This design was run with a modified .lib file in place of the original IHP SG13G2 PDK's. Gate delays, capacitances and power were changed (see the excerpt below), so these are not the results of the original IHP SG13G2. The PDK's .lef, .gds and wire RC files are unchanged.

## config.mk

```make
export PLATFORM = ihp-sg13g2
export DESIGN_NAME = pcie_rc_rx
export DESIGN_NICKNAME = d
export VERILOG_FILES = /design/src/rtl/pcie_rc_rx.sv
export SDC_FILE = /design/constraint.sdc
export NUM_CORES = 1
export LEC_CHECK = 0
export ABC_AREA = 1
export BUFFER_PORTS_ARGS = -buffer_cell sg13g2_buf_2
export CAP_MARGIN = 20
export CORE_AREA = 30 30 228 231
export DETAILED_ROUTE_END_ITERATION = 7
export DIE_AREA = 0 0 258 261
export LIB_FILES = /design/modified/sg13g2_stdcell_typ_1p20V_25C.lib
export PLACE_DENSITY = 0.82
export SLEW_MARGIN = 20
export SYNTH_ARGS = -nofsm -noshare
export SYNTH_HDL_FRONTEND = slang
export SYNTH_SLANG_ARGS = --single-unit
```

## constraint.sdc

```tcl
create_clock -name user_clk -period 3.1 [get_ports user_clk]
set_clock_uncertainty 0.2 [all_clocks]
set_input_delay 0.155 -clock user_clk [delete_from_list [all_inputs] [get_ports user_clk]]
set_output_delay 0.155 -clock user_clk [all_outputs]
set_load 0.02 [all_outputs]
```

## src/rtl/pcie_rc_rx.sv

```systemverilog
// rtl/pcie_rc_rx.sv - requester-completion receive stage for Type 0 config reads
// Matches the armed tag, drains/counts stray completions, times out lost reads.
module pcie_rc_rx #(
    parameter int C_DATA_WIDTH   = 512,
    parameter int KEEP_WIDTH     = C_DATA_WIDTH / 32,
    parameter int TIMEOUT_CYCLES = 250000
) (
    input  logic                    user_clk,
    input  logic                    user_reset,
    input  logic                    user_lnk_up,
    input  logic [C_DATA_WIDTH-1:0] m_axis_rc_tdata,
    input  logic [160:0]            m_axis_rc_tuser,
    input  logic [KEEP_WIDTH-1:0]   m_axis_rc_tkeep,
    input  logic                    m_axis_rc_tlast,
    input  logic                    m_axis_rc_tvalid,
    output logic                    m_axis_rc_tready,
    input  logic                    ctr2rx_type0_cfg_read,
    input  logic [7:0]              ctr2rx_type0_cfg_read_tag,
    output logic                    rx2ctr_type0_cfg_read_done,
    output logic [31:0]             rx2ctr_type0_cfg_read_data,
    output logic [2:0]              rx2ctr_type0_cfg_read_status,
    output logic [3:0]              rx2ctr_type0_cfg_read_err,
    output logic                    rx2ctr_type0_cfg_read_poisoned,
    output logic                    rx2ctr_type0_cfg_read_timeout,
    output logic [15:0]             rx2ctr_unexp_cpl_cnt
);

    localparam logic [23:0] TMO_LAST = 24'(TIMEOUT_CYCLES - 1);

    typedef enum logic [1:0] {IDLE, WAIT, DRAIN, DONE} state_t;

    state_t      state;
    logic [7:0]  tag_q;
    logic [23:0] cnt;
    logic        armed;
    logic        report;
    logic        tmo_pend;
    logic [31:0] lat_data;
    logic [2:0]  lat_status;
    logic [3:0]  lat_err;
    logic        lat_poison;

    logic        beat;
    logic        sop;
    logic        disc;
    logic        match;
    logic [2:0]  cpl_status;
    logic [31:0] cpl_data;
    logic        cpl_poison;
    logic        unexp;
    logic        expire;
    logic        unused_bits;

    assign beat       = m_axis_rc_tvalid && m_axis_rc_tready;
    assign sop        = beat && m_axis_rc_tuser[64];
    assign disc       = m_axis_rc_tuser[96];
    assign match      = m_axis_rc_tdata[71:64] == tag_q;
    assign cpl_status = m_axis_rc_tdata[45:43];
    // Non-successful completions carry no meaningful payload.
    assign cpl_data   = (cpl_status == 3'b000) ? m_axis_rc_tdata[127:96] : 32'h0;
    assign cpl_poison = m_axis_rc_tdata[46] | disc;
    assign expire     = (cnt >= TMO_LAST) || !user_lnk_up;

    assign unused_bits = ^{m_axis_rc_tkeep, m_axis_rc_tuser[160:97], m_axis_rc_tuser[95:65],
                           m_axis_rc_tuser[63:0], m_axis_rc_tdata[C_DATA_WIDTH-1:128],
                           m_axis_rc_tdata[95:72], m_axis_rc_tdata[63:47],
                           m_axis_rc_tdata[42:16], m_axis_rc_tdata[11:0]};

    always_comb begin
        unexp = 1'b0;
        if (sop && state != DRAIN && !(state == WAIT && match))
            unexp = 1'b1;
    end

    always_ff @(posedge user_clk) begin
        if (user_reset) begin
            state                          <= IDLE;
            tag_q                          <= 8'h0;
            cnt                            <= 24'h0;
            armed                          <= 1'b0;
            report                         <= 1'b0;
            tmo_pend                       <= 1'b0;
            lat_data                       <= 32'h0;
            lat_status                     <= 3'b000;
            lat_err                        <= 4'h0;
            lat_poison                     <= 1'b0;
            m_axis_rc_tready               <= 1'b0;
            rx2ctr_type0_cfg_read_done     <= 1'b0;
            rx2ctr_type0_cfg_read_data     <= 32'h0;
            rx2ctr_type0_cfg_read_status   <= 3'b000;
            rx2ctr_type0_cfg_read_err      <= 4'h0;
            rx2ctr_type0_cfg_read_poisoned <= 1'b0;
            rx2ctr_type0_cfg_read_timeout  <= 1'b0;
            rx2ctr_unexp_cpl_cnt           <= 16'h0;
        end else begin
            m_axis_rc_tready           <= 1'b1;
            rx2ctr_type0_cfg_read_done <= 1'b0;
            if (unexp && rx2ctr_unexp_cpl_cnt != 16'hFFFF)
                rx2ctr_unexp_cpl_cnt <= rx2ctr_unexp_cpl_cnt + 16'd1;

            case (state)
                IDLE: begin
                    if (ctr2rx_type0_cfg_read) begin
                        tag_q    <= ctr2rx_type0_cfg_read_tag;
                        cnt      <= 24'h0;
                        armed    <= 1'b1;
                        tmo_pend <= 1'b0;
                        state    <= WAIT;
                    end
                    if (sop && !m_axis_rc_tlast) begin
                        report <= 1'b0;
                        state  <= DRAIN;
                    end
                end
                WAIT: begin
                    cnt <= cnt + 24'd1;
                    if (sop && match) begin
                        lat_data   <= cpl_data;
                        lat_status <= cpl_status;
                        lat_err    <= m_axis_rc_tdata[15:12];
                        lat_poison <= cpl_poison;
                        if (m_axis_rc_tlast) begin
                            rx2ctr_type0_cfg_read_done     <= 1'b1;
                            rx2ctr_type0_cfg_read_data     <= cpl_data;
                            rx2ctr_type0_cfg_read_status   <= cpl_status;
                            rx2ctr_type0_cfg_read_err      <= m_axis_rc_tdata[15:12];
                            rx2ctr_type0_cfg_read_poisoned <= cpl_poison;
                            rx2ctr_type0_cfg_read_timeout  <= 1'b0;
                            state                          <= DONE;
                        end else begin
                            report <= 1'b1;
                            state  <= DRAIN;
                        end
                    end else if (sop && !m_axis_rc_tlast) begin
                        // A stray TLP straddling the deadline reports the timeout at its tlast.
                        report   <= 1'b0;
                        tmo_pend <= expire;
                        state    <= DRAIN;
                    end else if (expire) begin
                        rx2ctr_type0_cfg_read_done     <= 1'b1;
                        rx2ctr_type0_cfg_read_data     <= 32'hFFFF_FFFF;
                        rx2ctr_type0_cfg_read_status   <= 3'b001;
                        rx2ctr_type0_cfg_read_err      <= 4'h0;
                        rx2ctr_type0_cfg_read_poisoned <= 1'b0;
                        rx2ctr_type0_cfg_read_timeout  <= 1'b1;
                        state                          <= DONE;
                    end
                end
                DRAIN: begin
                    if (armed) begin
                        if (cnt >= TMO_LAST) tmo_pend <= 1'b1;
                        else                 cnt      <= cnt + 24'd1;
                    end
                    if (beat && report) lat_poison <= lat_poison | disc;
                    if (beat && m_axis_rc_tlast) begin
                        if (report) begin
                            rx2ctr_type0_cfg_read_done     <= 1'b1;
                            rx2ctr_type0_cfg_read_data     <= lat_data;
                            rx2ctr_type0_cfg_read_status   <= lat_status;
                            rx2ctr_type0_cfg_read_err      <= lat_err;
                            rx2ctr_type0_cfg_read_poisoned <= lat_poison | disc;
                            rx2ctr_type0_cfg_read_timeout  <= 1'b0;
                            state                          <= DONE;
                        end else if (armed && (tmo_pend || cnt >= TMO_LAST)) begin
                            rx2ctr_type0_cfg_read_done     <= 1'b1;
                            rx2ctr_type0_cfg_read_data     <= 32'hFFFF_FFFF;
                            rx2ctr_type0_cfg_read_status   <= 3'b001;
                            rx2ctr_type0_cfg_read_err      <= 4'h0;
                            rx2ctr_type0_cfg_read_poisoned <= 1'b0;
                            rx2ctr_type0_cfg_read_timeout  <= 1'b1;
                            state                          <= DONE;
                        end else if (armed) begin
                            state <= WAIT;
                        end else begin
                            state <= IDLE;
                        end
                    end
                end
                DONE: begin
                    armed    <= 1'b0;
                    report   <= 1'b0;
                    tmo_pend <= 1'b0;
                    state    <= IDLE;
                    // A TLP starting here is stray; drain it while disarmed.
                    if (sop && !m_axis_rc_tlast) state <= DRAIN;
                end
                default: state <= IDLE;
            endcase
        end
    end

endmodule

```

## ihp-sg13g2_excerpts/config.mk

```make
# Some lines of ihp-sg13g2/config.mk
# A value set with ?= is a default, which the design's own settings replace.
export DONT_USE_CELLS += \
sg13g2_lgcp_1 \
sg13g2_sighold \
sg13g2_slgcp_1 \
sg13g2_dfrbp_2
export IO_PLACER_V ?= Metal2
export IO_PLACER_H ?= Metal3
export CORE_MARGIN ?= 17.5
export PLACE_DENSITY ?= 0.65
export MIN_ROUTING_LAYER    ?= Metal2
export MAX_ROUTING_LAYER    ?= Metal5
```

## ihp-sg13g2_excerpts/tech.lef

```lef
# Some lines of ihp-sg13g2/lef/sg13g2_tech.lef
LAYER Metal2
  TYPE ROUTING ;
  DIRECTION VERTICAL ;
  PITCH 0.48 ;
  WIDTH 0.20 ;
END Metal2
LAYER Metal3
  TYPE ROUTING ;
  DIRECTION HORIZONTAL ;
  PITCH 0.42 ;
  WIDTH 0.20 ;
END Metal3
LAYER Metal4
  TYPE ROUTING ;
  DIRECTION VERTICAL ;
  PITCH 0.48 ;
  WIDTH 0.20 ;
END Metal4
LAYER Metal5
  TYPE ROUTING ;
  DIRECTION HORIZONTAL ;
  PITCH 0.42 ;
  WIDTH 0.20 ;
END Metal5
# Some lines of ihp-sg13g2/lef/sg13g2_stdcell.lef
SITE CoreSite
  CLASS CORE ;
  SIZE 0.48 BY 3.78 ;
END CoreSite
```

## ihp-sg13g2_excerpts/setRC.tcl

```tcl
# Some lines of ihp-sg13g2/setRC.tcl
# kohm/um and pF/um, for estimates until the routed wires are extracted.
set_layer_rc -layer Metal2 -resistance 2.53519E-03 -capacitance 1.69121E-04
set_layer_rc -layer Metal3 -resistance 1.54329E-03 -capacitance 1.82832E-04
set_layer_rc -layer Metal4 -resistance 6.31424E-04 -capacitance 1.66454E-04
set_layer_rc -layer Metal5 -resistance 6.84051E-04 -capacitance 8.57431E-05
set_wire_rc -signal -resistance 2.07259E-03 -capacitance 1.73072E-04
set_wire_rc -clock -resistance 2.48603E-03 -capacitance 1.44812E-04
```

## ihp-sg13g2_excerpts/modified/cells.lib

```liberty
/* Modified .lib (not the original IHP SG13G2 values) */
/* Excerpt of the modified library that the flow read. It holds, for a selection of cell families,
   the type with the most total area after synthesis of run 1. It also covers part of the worst
   setup path after synthesis of run 1. Delay tables are given for some arcs of that path, cut to
   the rows and columns near its slews and loads. The other tables are samples, cut to their first
   index points. Everything else is left out. */
/* /design/modified/sg13g2_stdcell_typ_1p20V_25C.lib (modified) */
library (sg13g2_stdcell_typ_1p20V_25C) {
  delay_model : table_lookup;
  capacitive_load_unit (1,pf);
  leakage_power_unit : "1pW";
  time_unit : "1ns";
  voltage_unit : "1V";
  nom_voltage : 1.2;
  power_lut_template (POWER_7x7ds1) {
    variable_1 : input_transition_time;
    variable_2 : total_output_net_capacitance;
  }
  lu_table_template (TIMING_DELAY_7x7ds1) {
    variable_1 : input_net_transition;
    variable_2 : total_output_net_capacitance;
  }
  power_lut_template (passive_POWER_7x1ds1) {
    variable_1 : input_transition_time;
  }
  cell (sg13g2_a21o_1) {
    area : 12.7008;
    cell_leakage_power : 193.121;
    pin (X) {
      direction : "output";
      function : "((A1*A2)+B1)";
      timing () {
        related_pin : "A1";
        timing_sense : positive_unate;
        timing_type : combinational;
        cell_rise (TIMING_DELAY_7x7ds1) {
          index_1 ("0.0186, 0.0966");
          index_2 ("0.001, 0.0234");
          values ( \
            "0.109845, 0.205986", \
            "0.158634, 0.254944" \
          );
        }
      }
    }
    pin (A1) {
      direction : "input";
      capacitance : 0.00312522;
    }
    pin (A2) {
      direction : "input";
      capacitance : 0.00322844;
    }
    pin (B1) {
      direction : "input";
      capacitance : 0.00302637;
    }
  }
  cell (sg13g2_buf_8) {
    area : 23.5872;
    cell_leakage_power : 630.348;
    pin (X) {
      direction : "output";
      function : "A";
      timing () {
        related_pin : "A";
        timing_sense : positive_unate;
        timing_type : combinational;
        cell_rise (TIMING_DELAY_7x7ds1) {
          index_1 ("0.0186, 0.0966, 0.174");
          index_2 ("0.001, 0.1872");
          values ( \
            "0.0804534, 0.185344", \
            "0.134897, 0.241481", \
            "0.170317, 0.279729" \
          );
        }
      }
    }
    pin (A) {
      direction : "input";
      capacitance : 0.00839446;
    }
  }
  cell (sg13g2_dfrbpq_1) {
    area : 48.9888;
    cell_leakage_power : 684.091;
    pin (Q) {
      direction : "output";
      function : "IQ";
      timing () {
        related_pin : "CLK";
        timing_sense : non_unate;
        timing_type : rising_edge;
        cell_fall (TIMING_DELAY_7x7ds1) {
          index_1 ("0.0186, 0.0966, 0.174");
          index_2 ("0.001, 0.0234");
          values ( \
            "0.212913, 0.288583", \
            "0.264814, 0.340657", \
            "0.299704, 0.375508" \
          );
        }
      }
    }
    pin (CLK) {
      direction : "input";
      capacitance : 0.00240962;
      internal_power () {
        rise_power (passive_POWER_7x1ds1) {
          index_1 ("0.0186, 0.0966, 0.174");
          values ( \
            "0.0182272, 0.0175898, 0.0176334" \
          );
        }
      }
    }
    pin (D) {
      direction : "input";
      capacitance : 0.00123507;
    }
    pin (RESET_B) {
      direction : "input";
      capacitance : 0.00442539;
    }
    ff (IQ,IQN) {
      clear : "RESET_B'";
      clocked_on : "CLK";
      next_state : "D";
    }
  }
  cell (sg13g2_inv_1) {
    area : 5.4432;
    cell_leakage_power : 92.6147;
    pin (Y) {
      direction : "output";
      function : "!(A)";
      timing () {
        related_pin : "A";
        timing_sense : negative_unate;
        timing_type : combinational;
        cell_rise (TIMING_DELAY_7x7ds1) {
          index_1 ("0.0186, 0.0966, 0.174");
          index_2 ("0.001, 0.0234");
          values ( \
            "0.0213873, 0.0882928", \
            "0.0414267, 0.132474", \
            "0.0514377, 0.167471" \
          );
        }
      }
      internal_power () {
        related_pin : "A";
        rise_power (POWER_7x7ds1) {
          index_1 ("0.0186, 0.0966");
          index_2 ("0.001, 0.0234, 0.039");
          values ( \
            "0.00215609, 0.00277259, 0.00276412", \
            "0.00215545, 0.00242941, 0.00253826" \
          );
        }
      }
    }
    pin (A) {
      direction : "input";
      capacitance : 0.0029248;
    }
  }
  cell (sg13g2_nand2_1) {
    area : 7.2576;
    cell_leakage_power : 147.867;
    pin (Y) {
      direction : "output";
      function : "!(A*B)";
      timing () {
        related_pin : "A";
        timing_sense : negative_unate;
        timing_type : combinational;
        cell_rise (TIMING_DELAY_7x7ds1) {
          index_1 ("0.0186, 0.0966, 0.174");
          index_2 ("0.001, 0.0234");
          values ( \
            "0.01772, 0.067751", \
            "0.0340904, 0.10102", \
            "0.0422599, 0.12738" \
          );
        }
      }
      internal_power () {
        related_pin : "B";
        rise_power (POWER_7x7ds1) {
          index_1 ("0.0186, 0.0966");
          index_2 ("0.001, 0.0234, 0.039");
          values ( \
            "0.00339513, 0.00365192, 0.00360896", \
            "0.00312961, 0.00341498, 0.00342403" \
          );
        }
      }
    }
    pin (A) {
      direction : "input";
      capacitance : 0.00300137;
    }
    pin (B) {
      direction : "input";
      capacitance : 0.00309724;
    }
  }
  cell (sg13g2_nand3_1) {
    area : 9.072;
    pin (Y) {
      direction : "output";
      function : "!(A*B*C)";
      timing () {
        related_pin : "A";
        timing_sense : negative_unate;
        timing_type : combinational;
        cell_fall (TIMING_DELAY_7x7ds1) {
          index_1 ("0.0186, 0.0966");
          index_2 ("0.001, 0.0234");
          values ( \
            "0.0342651, 0.14059", \
            "0.0541481, 0.169323" \
          );
        }
      }
    }
    pin (A) {
      direction : "input";
      capacitance : 0.00299496;
    }
    pin (B) {
      direction : "input";
      capacitance : 0.00312987;
    }
    pin (C) {
      direction : "input";
      capacitance : 0.00309834;
    }
  }
  cell (sg13g2_nand3b_1) {
    area : 12.7008;
    pin (Y) {
      direction : "output";
      function : "!(!A_N*B*C)";
      timing () {
        related_pin : "B";
        timing_sense : negative_unate;
        timing_type : combinational;
        cell_fall (TIMING_DELAY_7x7ds1) {
          index_1 ("0.0186, 0.0966");
          index_2 ("0.001, 0.0234");
          values ( \
            "0.0438606, 0.150088", \
            "0.0632018, 0.176232" \
          );
        }
      }
    }
    pin (A_N) {
      direction : "input";
      capacitance : 0.00231146;
    }
    pin (B) {
      direction : "input";
      capacitance : 0.00309201;
    }
    pin (C) {
      direction : "input";
      capacitance : 0.00310943;
    }
  }
  cell (sg13g2_nor2_1) {
    area : 7.2576;
    cell_leakage_power : 81.265;
    pin (Y) {
      direction : "output";
      function : "!(A+B)";
    }
    pin (A) {
      direction : "input";
      capacitance : 0.00258458;
    }
    pin (B) {
      direction : "input";
      capacitance : 0.0024812;
    }
  }
  cell (sg13g2_nor4_1) {
    area : 10.8864;
    pin (Y) {
      direction : "output";
      function : "!(A+B+C+D)";
      timing () {
        related_pin : "A";
        timing_sense : negative_unate;
        timing_type : combinational;
        cell_rise (TIMING_DELAY_7x7ds1) {
          index_1 ("0.0186, 0.0966");
          index_2 ("0.001, 0.0234, 0.039");
          values ( \
            "0.158742, 0.524165, 0.775379", \
            "0.193391, 0.559882, 0.811732" \
          );
        }
      }
    }
    pin (A) {
      direction : "input";
      capacitance : 0.00253874;
    }
    pin (B) {
      direction : "input";
      capacitance : 0.00255255;
    }
    pin (C) {
      direction : "input";
      capacitance : 0.00252648;
    }
    pin (D) {
      direction : "input";
      capacitance : 0.0024077;
    }
  }
  cell (sg13g2_o21ai_1) {
    area : 9.072;
    cell_leakage_power : 243.149;
    pin (Y) {
      direction : "output";
      function : "!((A1+A2)*B1)";
      timing () {
        related_pin : "A1";
        timing_sense : negative_unate;
        timing_type : combinational;
        cell_rise (TIMING_DELAY_7x7ds1) {
          index_1 ("0.0186, 0.0966, 0.174");
          index_2 ("0.001, 0.0234");
          values ( \
            "0.0741941, 0.248226", \
            "0.105837, 0.284196", \
            "0.126411, 0.314979" \
          );
        }
      }
    }
    pin (A1) {
      direction : "input";
      capacitance : 0.00364127;
    }
    pin (A2) {
      direction : "input";
      capacitance : 0.00360785;
    }
    pin (B1) {
      direction : "input";
      capacitance : 0.0034664;
    }
  }
  cell (sg13g2_tiehi) {
    area : 7.2576;
    cell_leakage_power : 66.1954;
    pin (L_HI) {
      direction : "output";
      function : "1";
    }
  }
  cell (sg13g2_xnor2_1) {
    area : 14.5152;
    cell_leakage_power : 299.941;
    pin (Y) {
      direction : "output";
      function : "!(A^B)";
      timing () {
        related_pin : "A";
        timing_sense : non_unate;
        timing_type : combinational;
        cell_rise (TIMING_DELAY_7x7ds1) {
          index_1 ("0.0186, 0.0966");
          index_2 ("0.001, 0.0234, 0.039");
          values ( \
            "0.0587478, 0.201328, 0.298455", \
            "0.0884928, 0.23607, 0.333589" \
          );
        }
      }
    }
    pin (A) {
      direction : "input";
      capacitance : 0.00466609;
    }
    pin (B) {
      direction : "input";
      capacitance : 0.0042233;
    }
  }
}
```

The following results are with the modified .lib, not the original.
* Cells and area after synthesis of run 1, for the excerpt's cell types
** Cells by type
- dfrbpq_1 :: count 136, total area 6662.5 um^2
- nand2_1 :: count 270, total area 1959.6 um^2
- nand3_1 :: count 116, total area 1052.4 um^2
- inv_1 :: count 176, total area 958.0 um^2
- o21ai_1 :: count 92, total area 834.6 um^2
- a21o_1 :: count 38, total area 482.6 um^2
- nand3b_1 :: count 24, total area 304.8 um^2
- buf_8 :: count 9, total area 212.3 um^2
- xnor2_1 :: count 7, total area 101.6 um^2
- nor2_1 :: count 5, total area 36.3 um^2
- nor4_1 :: count 2, total area 21.8 um^2
- tiehi :: count 1, total area 7.3 um^2
- types not in the excerpt (14) :: count 174, total area 1623.9 um^2
- total :: count 1050, total area 14257.6 um^2

* Slew, load and delay along the worst setup path after synthesis of run 1
OpenSTA, ideal clock, no wires.
** Launch
- Kind :: flip-flop to flip-flop
- Launch clock arrival :: 0.0000 ns
** Arc by arc
- dfrbpq_1 :: timing arc CLK->Q, edges rise->fall, input transition 0.0000 ns, fanout 1, output load 0.0082 pF, cell delay 0.2250 ns, arrival at the output 0.2250 ns
- buf_8 :: timing arc A->X, edges fall->fall, input transition 0.0487 ns, fanout 6, output load 0.0169 pF, cell delay 0.1195 ns, arrival at the output 0.3446 ns
- nor4_1 :: timing arc A->Y, edges fall->rise, input transition 0.0331 ns, fanout 1, output load 0.0030 pF, cell delay 0.1986 ns, arrival at the output 0.5431 ns
- nand2_1 :: timing arc A->Y, edges rise->fall, input transition 0.1607 ns, fanout 1, output load 0.0030 pF, cell delay 0.0585 ns, arrival at the output 0.6017 ns
- nand2_1 :: timing arc A->Y, edges fall->rise, input transition 0.0427 ns, fanout 1, output load 0.0033 pF, cell delay 0.0284 ns, arrival at the output 0.6300 ns
- nand2b_1 :: timing arc B->Y, edges rise->fall, input transition 0.0293 ns, fanout 1, output load 0.0030 pF, cell delay 0.0386 ns, arrival at the output 0.6686 ns
- nand2_1 :: timing arc A->Y, edges fall->rise, input transition 0.0268 ns, fanout 1, output load 0.0059 pF, cell delay 0.0308 ns, arrival at the output 0.6994 ns
- nand2_2 :: timing arc A->Y, edges rise->fall, input transition 0.0303 ns, fanout 2, output load 0.0086 pF, cell delay 0.0376 ns, arrival at the output 0.7370 ns
- inv_2 :: timing arc A->Y, edges fall->rise, input transition 0.0312 ns, fanout 4, output load 0.0125 pF, cell delay 0.0397 ns, arrival at the output 0.7768 ns
- nand3b_1 :: timing arc B->Y, edges rise->fall, input transition 0.0362 ns, fanout 2, output load 0.0059 pF, cell delay 0.0719 ns, arrival at the output 0.8486 ns
- nand3_1 :: timing arc A->Y, edges fall->rise, input transition 0.0603 ns, fanout 1, output load 0.0085 pF, cell delay 0.0493 ns, arrival at the output 0.8979 ns
- buf_8 :: timing arc A->X, edges rise->rise, input transition 0.0456 ns, fanout 3, output load 0.0171 pF, cell delay 0.1084 ns, arrival at the output 1.0064 ns
- nand2_2 :: timing arc A->Y, edges rise->fall, input transition 0.0336 ns, fanout 4, output load 0.0166 pF, cell delay 0.0526 ns, arrival at the output 1.0590 ns
- buf_8 :: timing arc A->X, edges fall->fall, input transition 0.0489 ns, fanout 10, output load 0.0349 pF, cell delay 0.1289 ns, arrival at the output 1.1879 ns
- buf_8 :: timing arc A->X, edges fall->fall, input transition 0.0425 ns, fanout 10, output load 0.0302 pF, cell delay 0.1221 ns, arrival at the output 1.3099 ns
- nand2b_1 :: timing arc B->Y, edges fall->rise, input transition 0.0398 ns, fanout 1, output load 0.0030 pF, cell delay 0.0308 ns, arrival at the output 1.3408 ns
- nand3_1 :: timing arc A->Y, edges rise->fall, input transition 0.0242 ns, fanout 1, output load 0.0029 pF, cell delay 0.0446 ns, arrival at the output 1.3854 ns
- inv_1 :: timing arc A->Y, edges fall->rise, input transition 0.0500 ns, fanout 1, output load 0.0012 pF, cell delay 0.0302 ns, arrival at the output 1.4156 ns
** At the end point
- Data arrival time :: 1.4156 ns
- Required time :: 2.7400 ns
- Slack :: 1.3243 ns

The following results are with the modified .lib, not the original.
==> summary.md, run 1 <==
| Metric | Value |
|---|---|
| Reg2reg end | state[0]$_SDFFE_PP0P_ |
| Core Area | 39620 um2 |
| Clk Latency, worst-skew pair | 0.56 ns |
| Outcome | complete, but fails checks |
| Min-Delay Path Class | input pin to register |
| Drc violations | 0 |
| Max Slew Vio Count | 0 |
| Cell row count | 53 |
| Fmax | 0.3360 GHz |
| IO Port Bufs | between 100 and 150 |
| Largest family of logic cells by synthesized area | simple AND/OR/NAND/NOR gates |
| Tmin final | ~3.0 ns |
| Initial antenna violation count | 0 |
| Area Growth Syn to Fin | 34.14% |
| DIE WIDTH | between 200 and 300 um |
| Max Root-Sink Buffers | 3 |
| Post-synthesis xor/xnor area fraction | roughly 1.2% |
| Start of the worst register-to-register path | cnt[8]$_SDFFE_PP0P_ |
| DRT iter0 DRCs | between 400 and 500 |
| Yosys warning total | 1 |
| Initial core utilization | 35.99% |
| Hold Path Cell Cnt | 10 |
| CP cell instances | nor4_2, nand2_1, nand2_1, nand2b_1, nand2_1, nand2_2, inv_2, nand3_1, dlygate4sd3_1, nand2_1, dlygate4sd3_1, nand2_1, dlygate4sd3_1, inv_1 |
| CP peak stage delay | 0.58 ns |
| CP Capture Type | register |
| Hold Fails Final Rpt | 0 |
| Die ar. | approximately 67000 um2 |
| DR pass1 iterations | 4 |
| Data arrival, critical path | roughly 3.2 ns |
| Total track usage | roughly 6.3% |
| Sequential fraction of the synthesis area | 46.73% |
| Reg clk slew, reported paths | 0.04 ns |
| Tap Cells | 0 |
| WL per Instance | between 20 and 25 um |
| R2r worst-path depth | 14 |
| Hpwl dp | 22930 um |
| Final TNS setup | 0 ns |
| Die extent in y | about 260 um |
| Top cell type's share of synthesized area | a little under half |
| Prevailing post-synth register cell | dfrbpq_1 |
| Via Count | between 7000 and 8000 |
| Post-synthesis average cell area | ~14 um2 |
| P_leak | 1657 nW |
| Synth Cell Area | between 10000 and 15000 um2 |
| Aggregate routed wire length | roughly 33000 um |
| Relative slew slack | 88.07% |
| First-pass GRT wire length | just over 50000 um |
| Compound-Gate Fraction of Synth Area | a little under a tenth |
| Crit path top cell by count | nand2_1 |
| Peak VDD IR | around 0.0084 V |
| Final period util | a little over nine tenths |
| Crit path kind | register to register |
| Slack of the worst reg-to-reg path | approximately 0.12 ns |
| RSZ-0062 raised after global routing | false |
| ANT nets after route | 0 |
| Pwr Total | between 7 and 8 mW |
| CP max-delay cell | dlygate4sd3_1 |
| Via density | around 5.3 |
| Root Buffer | buf_8 |
| Mux cell area share after synthesis | 0% |
| Cells after Synth | around 1100 |
| CP startpoint kind | register |
| Setup Buffers After CTS | 0 |
| Share of layout cells above drive strength 1 | between 10% and 20% |
| Failing checks | fanout limit |
| CP Max Fanout | 6 |
| Synth top area cells | dfrbpq_1 47%, nand2_1 14%, nand3_1 7.4% |
| Grt total ovfl | 0 |
| Yosys reg bits | 136 |
| Hold path endpoint | rx2ctr_type0_cfg_read_poisoned$_SDFFE_PP0P_ |
| Hold path start | m_axis_rc_tdata[64] |
| Crit path buf inv count | 5 |
| GP Congestion | 0.5270 |
| Max-fanout violation count | 1 |
| Largest net degree at the start of global routing | 17 |
| CTS H-tree depth | 5 |
| Crit path max-delay family | buffers and inverters |
| N_diodes | 0 |
| Fin nets | about 2200 |
| IO Count | 762 |
| Post-synthesis simple-gate area fraction | 30.29% |
| Count of final setup violators | 0 |
| Total CTS buffers | 49 |
| CP required | 3.29 ns |
| Synth area leader | dfrbpq_1 |
| Clk sink count | 136 |
| CTS tree | done |
| Synth unique cells | 26 |
| Worst slew pin tran | 0.2990 ns |
| Vias in the first global route | 7601 |
| Max-cap check violation count | 0 |
| PwrDens | approximately 400 nW/um2 |
## state kept, by name, summed over array words and instances, names as in the netlist
name,flops
m_axis_rc_tready,1
rx2ctr_type0_cfg_read_timeout,1
rx2ctr_type0_cfg_read_err,4
lat_err,4
armed,1
rx2ctr_unexp_cpl_cnt,16
lat_status,3
rx2ctr_type0_cfg_read_data,32
rx2ctr_type0_cfg_read_status,3
lat_poison,1
state,2
lat_data,32
report,1
tag_q,8
cnt,24
rx2ctr_type0_cfg_read_poisoned,1
rx2ctr_type0_cfg_read_done,1
tmo_pend,1
## cells in the final DEF, fill, tap and decap left out
cell type / netlist / layout
nand2b_1: 80 / 80
buf_8: 9 / 33
nor3_2: 0 / 2
xnor2_1: 7 / 7
a21o_1: 38 / 38
nor3_1: 3 / 1
inv_2: 12 / 12
buf_2: 16 / 132
nand2_1: 270 / 270
buf_1: 26 / 73
dfrbpq_2: 0 / 5
nand4_1: 10 / 10
nand2b_2: 1 / 1
dlygate4sd3_1: 0 / 78
nor2b_2: 1 / 1
dfrbpq_1: 136 / 131
buf_16: 0 / 16
nand3_1: 116 / 116
inv_1: 176 / 176
nand3b_1: 24 / 24
tiehi: 1 / 136
a21oi_1: 3 / 3
nor2_1: 5 / 5
o21ai_1: 92 / 92
inv_4: 4 / 4
nor4_2: 0 / 2
nor2_2: 1 / 1
nand2_2: 4 / 4
xor2_1: 5 / 5
## repair_timing
| item | in CTS | in global routing |
|---|---|---|
| hold endpoints to repair | 105 | 0 |
| gates resized for setup | 0 | 9 |
| hold buffers | 78 | 0 |
| endpoints found under the setup margin | 0 | 1 |
## final cells by class
type                       count  area, um2
clock buffer                  57       1577
fill                        2247      20490
inverter                     192       1089
multi-input combinational    662       5873
sequential                   136       6672
tie                          136      987.0
timing repair buffer         275       2928
## worst min-delay path, stage by stage
cell and delay (ns):
buf_2 0.08, xnor2_1 0.07, nand2_1 0.04, nor3_2 0.05, nand2_1 0.04, inv_2 0.04, nand2_1 0.13, o21ai_1 0.10
nand2_1 0.04, nand2_1 0.03
## worst max path at each step
stage	slack (ns)	endpoint	start	cells after the start
2_1_floorplan	1.32	rx2ctr_type0_cfg_read_data[0]$_SDFFE_PP0P_	cnt[8]$_SDFFE_PP0P_	17
3_3_place_gp	0.70	lat_err[3]$_SDFFE_PP0P_	m_axis_rc_tdata[68]	13
3_5_place_dp	0.64	lat_err[2]$_SDFFE_PP0P_	tag_q[3]$_SDFFE_PP0P_	13
4_1_cts	0.09	state[0]$_SDFFE_PP0P_	cnt[8]$_SDFFE_PP0P_	14
5_1_grt	0.003	state[0]$_SDFFE_PP0P_	cnt[8]$_SDFFE_PP0P_	14
6_report	0.12	state[0]$_SDFFE_PP0P_	cnt[8]$_SDFFE_PP0P_	14
## synthesized netlist by cell type (2+ instances only)
library cell and count:
a21o_1 38, a21oi_1 3, buf_1 26, buf_2 16, buf_4 8, buf_8 9, dfrbpq_1 136, inv_1 176
inv_2 12, inv_4 4, nand2_1 270, nand2_2 4, nand2b_1 80, nand3_1 116, nand3b_1 24, nand4_1 10
nor2_1 5, nor3_1 3, nor4_1 2, o21ai_1 92, xnor2_1 7, xor2_1 5
## per-stage QoR
step | worst slack (ns) | area, um2 | cells | utilization, % | hold slack (ns)
3_5_place_dp | 0.6415 | 16230 | 1323 | 40.96 | 0.1444
6_report | 0.1238 | 19130 | 1458 | 48.27 | 0.05786
5_1_grt | 0.002667 | 19130 | 1458 | 48.27 | 0.08368
3_3_place_gp | 0.7042 | 16230 | 1323 | 40.96 | 0.1435
4_1_cts | 0.08980 | 19080 | 1458 | 48.16 | 0.02475
2_1_floorplan | 1.324 | 15240 | 1185 | - | 0.09421
## cells by family (layout without fill, tap and decap cells)
logic type	count (synthesis)	after routing
other cells	1	136
compound gates	133	133
buf+inv	251	524
xor+xnor	12	12
flops	136	136
simple gates	517	517
## per-layer routing
layer | GRT usage, % | wire length, um
Metal2 | 16.90 | 18350
Metal3 | 9.088 | 12530
Metal4 | 0.1582 | 1709
Metal5 | 0 | 0
## power by group
part	switching, mW	total [mW]	internal (mW)
Combinational	0.558	1.09	0.534
Clock	0.621	2.40	1.78
Sequential	0.0563	4.29	4.23
Total	1.24	7.78	6.54
No activity file was read; power rests on OpenSTA's default activity.
==> run 2, diff against run 1 <==
--- a/config.mk
+++ b/config.mk
@@ -5,14 +5,13 @@
 export SDC_FILE = /design/constraint.sdc
 export NUM_CORES = 1
 export LEC_CHECK = 0
-export ABC_AREA = 1
 export BUFFER_PORTS_ARGS = -buffer_cell sg13g2_buf_2
 export CAP_MARGIN = 20
-export CORE_AREA = 30 30 228 231
+export CORE_AREA = 30 30 230 233
 export DETAILED_ROUTE_END_ITERATION = 7
-export DIE_AREA = 0 0 258 261
+export DIE_AREA = 0 0 260 263
 export LIB_FILES = /design/modified/sg13g2_stdcell_typ_1p20V_25C.lib
-export PLACE_DENSITY = 0.82
+export PLACE_DENSITY = 0.79
 export SLEW_MARGIN = 20
 export SYNTH_ARGS = -nofsm -noshare
 export SYNTH_HDL_FRONTEND = slang
The following results are with the modified .lib, not the original.
==> summary.md, run 2 <==
| Metric | Value |
|---|---|
| Yosys warning total | 1 (unchanged) |
| Slack of the worst reg-to-reg path | 0.25 ns (was 0.12 ns) |
| Final period util | 91.85% (was 96.01%) |
| Final TNS setup | 0 ns (unchanged) |
| Setup crit end | lat_data[2]$_SDFFE_PP0P_ (was state[0]$_SDFFE_PP0P_) |
| Post-cts resize count | 0 (unchanged) |
| Min-Delay Path Class | input pin to register (unchanged) |
| DR pass1 iterations | 4 (unchanged) |
| First-pass GRT wire length | 50160 um (was 50420 um) |
| Reg clk slew, reported paths | 0.04 ns (about the same) |
| Die extent in y | 263 um (was 261 um) |
| Yosys reg bits | 136 (unchanged) |
| CTS H-tree depth | 5 (unchanged) |
| Commonest cells post-synth | 136 x dfrbpq_1, 114 x nand2_1, 113 x a21oi_1 (was 270 x nand2_1, 176 x inv_1, 136 x dfrbpq_1) |
| ANT nets after route | 0 (unchanged) |
| Compound-Gate Fraction of Synth Area | 13.66% (was 9.430%) |
| CP required | 3.30 ns (was 3.29 ns) |
| Largest registers | lat_data x32, rx2ctr_type0_cfg_read_data x32, cnt x24 (unchanged) |
| Hpwl dp | 25240 um (was 22930 um) |
| Max-fanout violation count | 1 (unchanged) |
| DRT iter0 DRCs | 489 (was 449) |
| RSZ-0062 raised after global routing | false (unchanged) |
| Failing checks | fanout limit (unchanged) |
| R2r worst-path depth | 8 (was 14) |
| Cell row count | 53 (unchanged) |
| Worst hold margin | 0.03959 ns (was 0.05786 ns) |
| WL Metal4 | 1554 um (was 1709 um) |
| Drc violations | 0 (unchanged) |
| Grt total ovfl | 0 (unchanged) |
| Peak VDD IR | 0.003973 V (was 0.008397 V) |
| WL per Instance | 26.75 um (was 22.35 um) |
| CP startpoint kind | input pin (was register) |
| Fin nets | 1934 (was 2155) |
| PwrDens | 383.7 nW/um2 (was 406.5 nW/um2) |
| Hold Path Cell Cnt | 7 (was 10) |
| Via Count | 7167 (was 7684) |
| Sequential fraction of the synthesis area | 48.79% (was 46.73%) |
| Synth unique cells | 34 (was 26) |
| Largest family of logic cells by synthesized area | simple AND/OR/NAND/NOR gates (unchanged) |
| Worst slew pin tran | 0.9583 ns (was 0.2990 ns) |
| Top cell type's share of synthesized area | 48.79% (was 46.73%) |
| Mux cell area share after synthesis | 6.378% (was 0%) |
| Fmax | 0.3512 GHz (was 0.3360 GHz) |
| Reg2reg end | lat_data[2]$_SDFFE_PP0P_ (was state[0]$_SDFFE_PP0P_) |
| Root Buffer | buf_8 (unchanged) |
| DIE WIDTH | 260 um (was 258 um) |
| Max-cap check violation count | 0 (unchanged) |
| Data arrival, critical path | 3.04 ns (was 3.17 ns) |
| Max Root-Sink Buffers | 3 (unchanged) |
| Count leader, synth | dfrbpq_1 (was nand2_1) |
| Synth top area cells | dfrbpq_1 49%, a21oi_1 7.5%, mux2_1 6.4% (was dfrbpq_1 47%, nand2_1 14%, nand3_1 7.4%) |
| Wl on Metal2 | 17370 um (was 18350 um) |
| Total CTS buffers | 49 (unchanged) |
| Top layer in use | Metal5 (was Metal4) |
| GP Congestion | 0.5551 (was 0.5270) |
| Synth Cell Area | 13660 um2 (was 14260 um2) |
| Most frequent cells in the layout | 136 x dfrbpq_1, 136 x tiehi, 135 x buf_2 (was 270 x nand2_1, 176 x inv_1, 136 x tiehi) |
| Initial core utilization | 34.13% (was 35.99%) |
| Crit path from | m_axis_rc_tdata[43] (was cnt[8]$_SDFFE_PP0P_) |
| Clk Latency, worst-skew pair | 0.56 ns (about the same) |
| Post-synthesis average cell area | 16.10 um2 (was 13.58 um2) |
| Max Slew Vio Count | 0 (unchanged) |
| Share of layout cells above drive strength 1 | 15.68% (was 14.61%) |
| Post-synthesis xor/xnor area fraction | 1.807% (was 1.222%) |
| Count of final setup violators | 0 (unchanged) |
| Vias in the first global route | 7061 (was 7601) |
| CP Capture Type | register (unchanged) |
| Clk sink count | 136 (unchanged) |
| CTS tree | done (unchanged) |
| IO Count | 762 (unchanged) |
| P_leak | 1712 nW (was 1657 nW) |
| Core Area | 40000 um2 (was 39620 um2) |
| CP Max Fanout | 8 (was 6) |
| Tap Cells | 0 (unchanged) |
| Outcome | complete, but fails checks (unchanged) |
| Die ar. | 68380 um2 (was 67340 um2) |
| Hold Fails Final Rpt | 0 (unchanged) |
| Prevailing post-synth register cell | dfrbpq_1 (unchanged) |
| Total track usage | 6.322% (was 6.346%) |
| Synth area leader | dfrbpq_1 (unchanged) |
| Crit path kind | input pin to register (was register to register) |
| Aggregate routed wire length | 33090 um (was 32580 um) |
| Via density | 5.794 (was 5.270) |
| Area Growth Syn to Fin | 33.38% (was 34.14%) |
| Cells after Synth | 848 (was 1050) |
| IO Port Bufs | 122 (unchanged) |
| Tmin final | 2.847 ns (was 2.976 ns) |
| Routed Metal3 length | 14140 um (was 12530 um) |
| N_diodes | 0 (unchanged) |
| Start of the worst register-to-register path | state[0]$_SDFFE_PP0P_ (was cnt[8]$_SDFFE_PP0P_) |
| Relative slew slack | 61.78% (was 88.07%) |
| Initial antenna violation count | 0 (unchanged) |
| Largest net degree at the start of global routing | 17 (unchanged) |
| Layout fillers | 2288 (was 2247) |
| Post-synthesis simple-gate area fraction | 23.13% (was 30.29%) |
[run 2: cell types whose count changed in the layout (fill, tap and decap cells not counted), sizes merged, moves of 75 or more]
cell | previous run | this run
a21oi | 3 | 113
inv | 192 | 17
nand2 | 274 | 114
nand2b | 81 | 6
nand3 | 116 | 19
[run 2: where the power goes]
part           internal [mW]  switching, mW
logic                  0.259          0.230
clock network           1.78          0.638
registers               4.06         0.0274
total                   6.09          0.896
[run 2: worst min path at each step]
stage                                                             end                    startpoint  slack, ns
after floorplan                                 tag_q[0]$_SDFFE_PP0P_  ctr2rx_type0_cfg_read_tag[0]       0.09
after global placement                       lat_data[6]$_SDFFE_PP0P_      lat_data[6]$_SDFFE_PP0P_       0.18
after detailed placement                    lat_data[26]$_SDFFE_PP0P_     lat_data[26]$_SDFFE_PP0P_       0.18
after CTS                 rx2ctr_type0_cfg_read_poisoned$_SDFFE_PP0P_           m_axis_rc_tdata[64]       0.02
after global routing      rx2ctr_type0_cfg_read_poisoned$_SDFFE_PP0P_           m_axis_rc_tdata[67]       0.05
final                     rx2ctr_type0_cfg_read_poisoned$_SDFFE_PP0P_           m_axis_rc_tdata[64]       0.04
[run 2: per-stage QoR]
step           cell area [um2]  instances  util, %  total power, mW  worst slack, ns
2_1_floorplan            14640        983        -            4.440           0.8785
3_3_place_gp             15620       1118    39.06            4.550           0.3980
3_5_place_dp             15620       1118    39.06            4.559           0.3637
4_1_cts                  18230       1238    45.57            7.003           0.1632
5_1_grt                  18210       1237    45.53            7.142           0.1127
6_report                 18210       1237    45.53            6.988           0.2527
[run 2: logic make-up (layout without fill, tap and decap cells)]
family | after synthesis | in the layout
mux | 48 | 48
other cells | 1 | 136
compound gates | 201 | 201
flops | 136 | 136
buf+inv | 88 | 342
xor+xnor | 17 | 17
simple gates | 357 | 357
[run 2: metal layers]
metal   global-route usage (%)  vias up
Metal5                       0        -
Metal4                  0.3020        4
Metal3                   9.729      217
Metal2                   15.98     3305
Metal1                       -     3641
[run 2: area by class of cell]
cell class,instances,area [um2],share of cell area [%]
flip-flops and latches,136,6662,36.58
multi-input cells,623,6142,33.72
repair buffers,268,2752,15.11
clock buffers,57,1577,8.657
tie cells,136,987.0,5.419
inverters,17,92.53,0.5081
[run 2: critical path, stage by stage]
cell	delay [ns]
dlygate4sd3_1	0.55
buf_2	0.16
nor3_1	0.77
buf_1	0.48
nand2_1	0.11
or2_1	0.17
a21oi_1	0.10
dlygate4sd3_1	0.55
[run 2: timing repair]
item / in CTS / in global routing
setup buffers: 0 / 0
hold buffers: 63 / 0
endpoints found under the hold margin: 102 / 0
setup endpoints to repair: 0 / 1
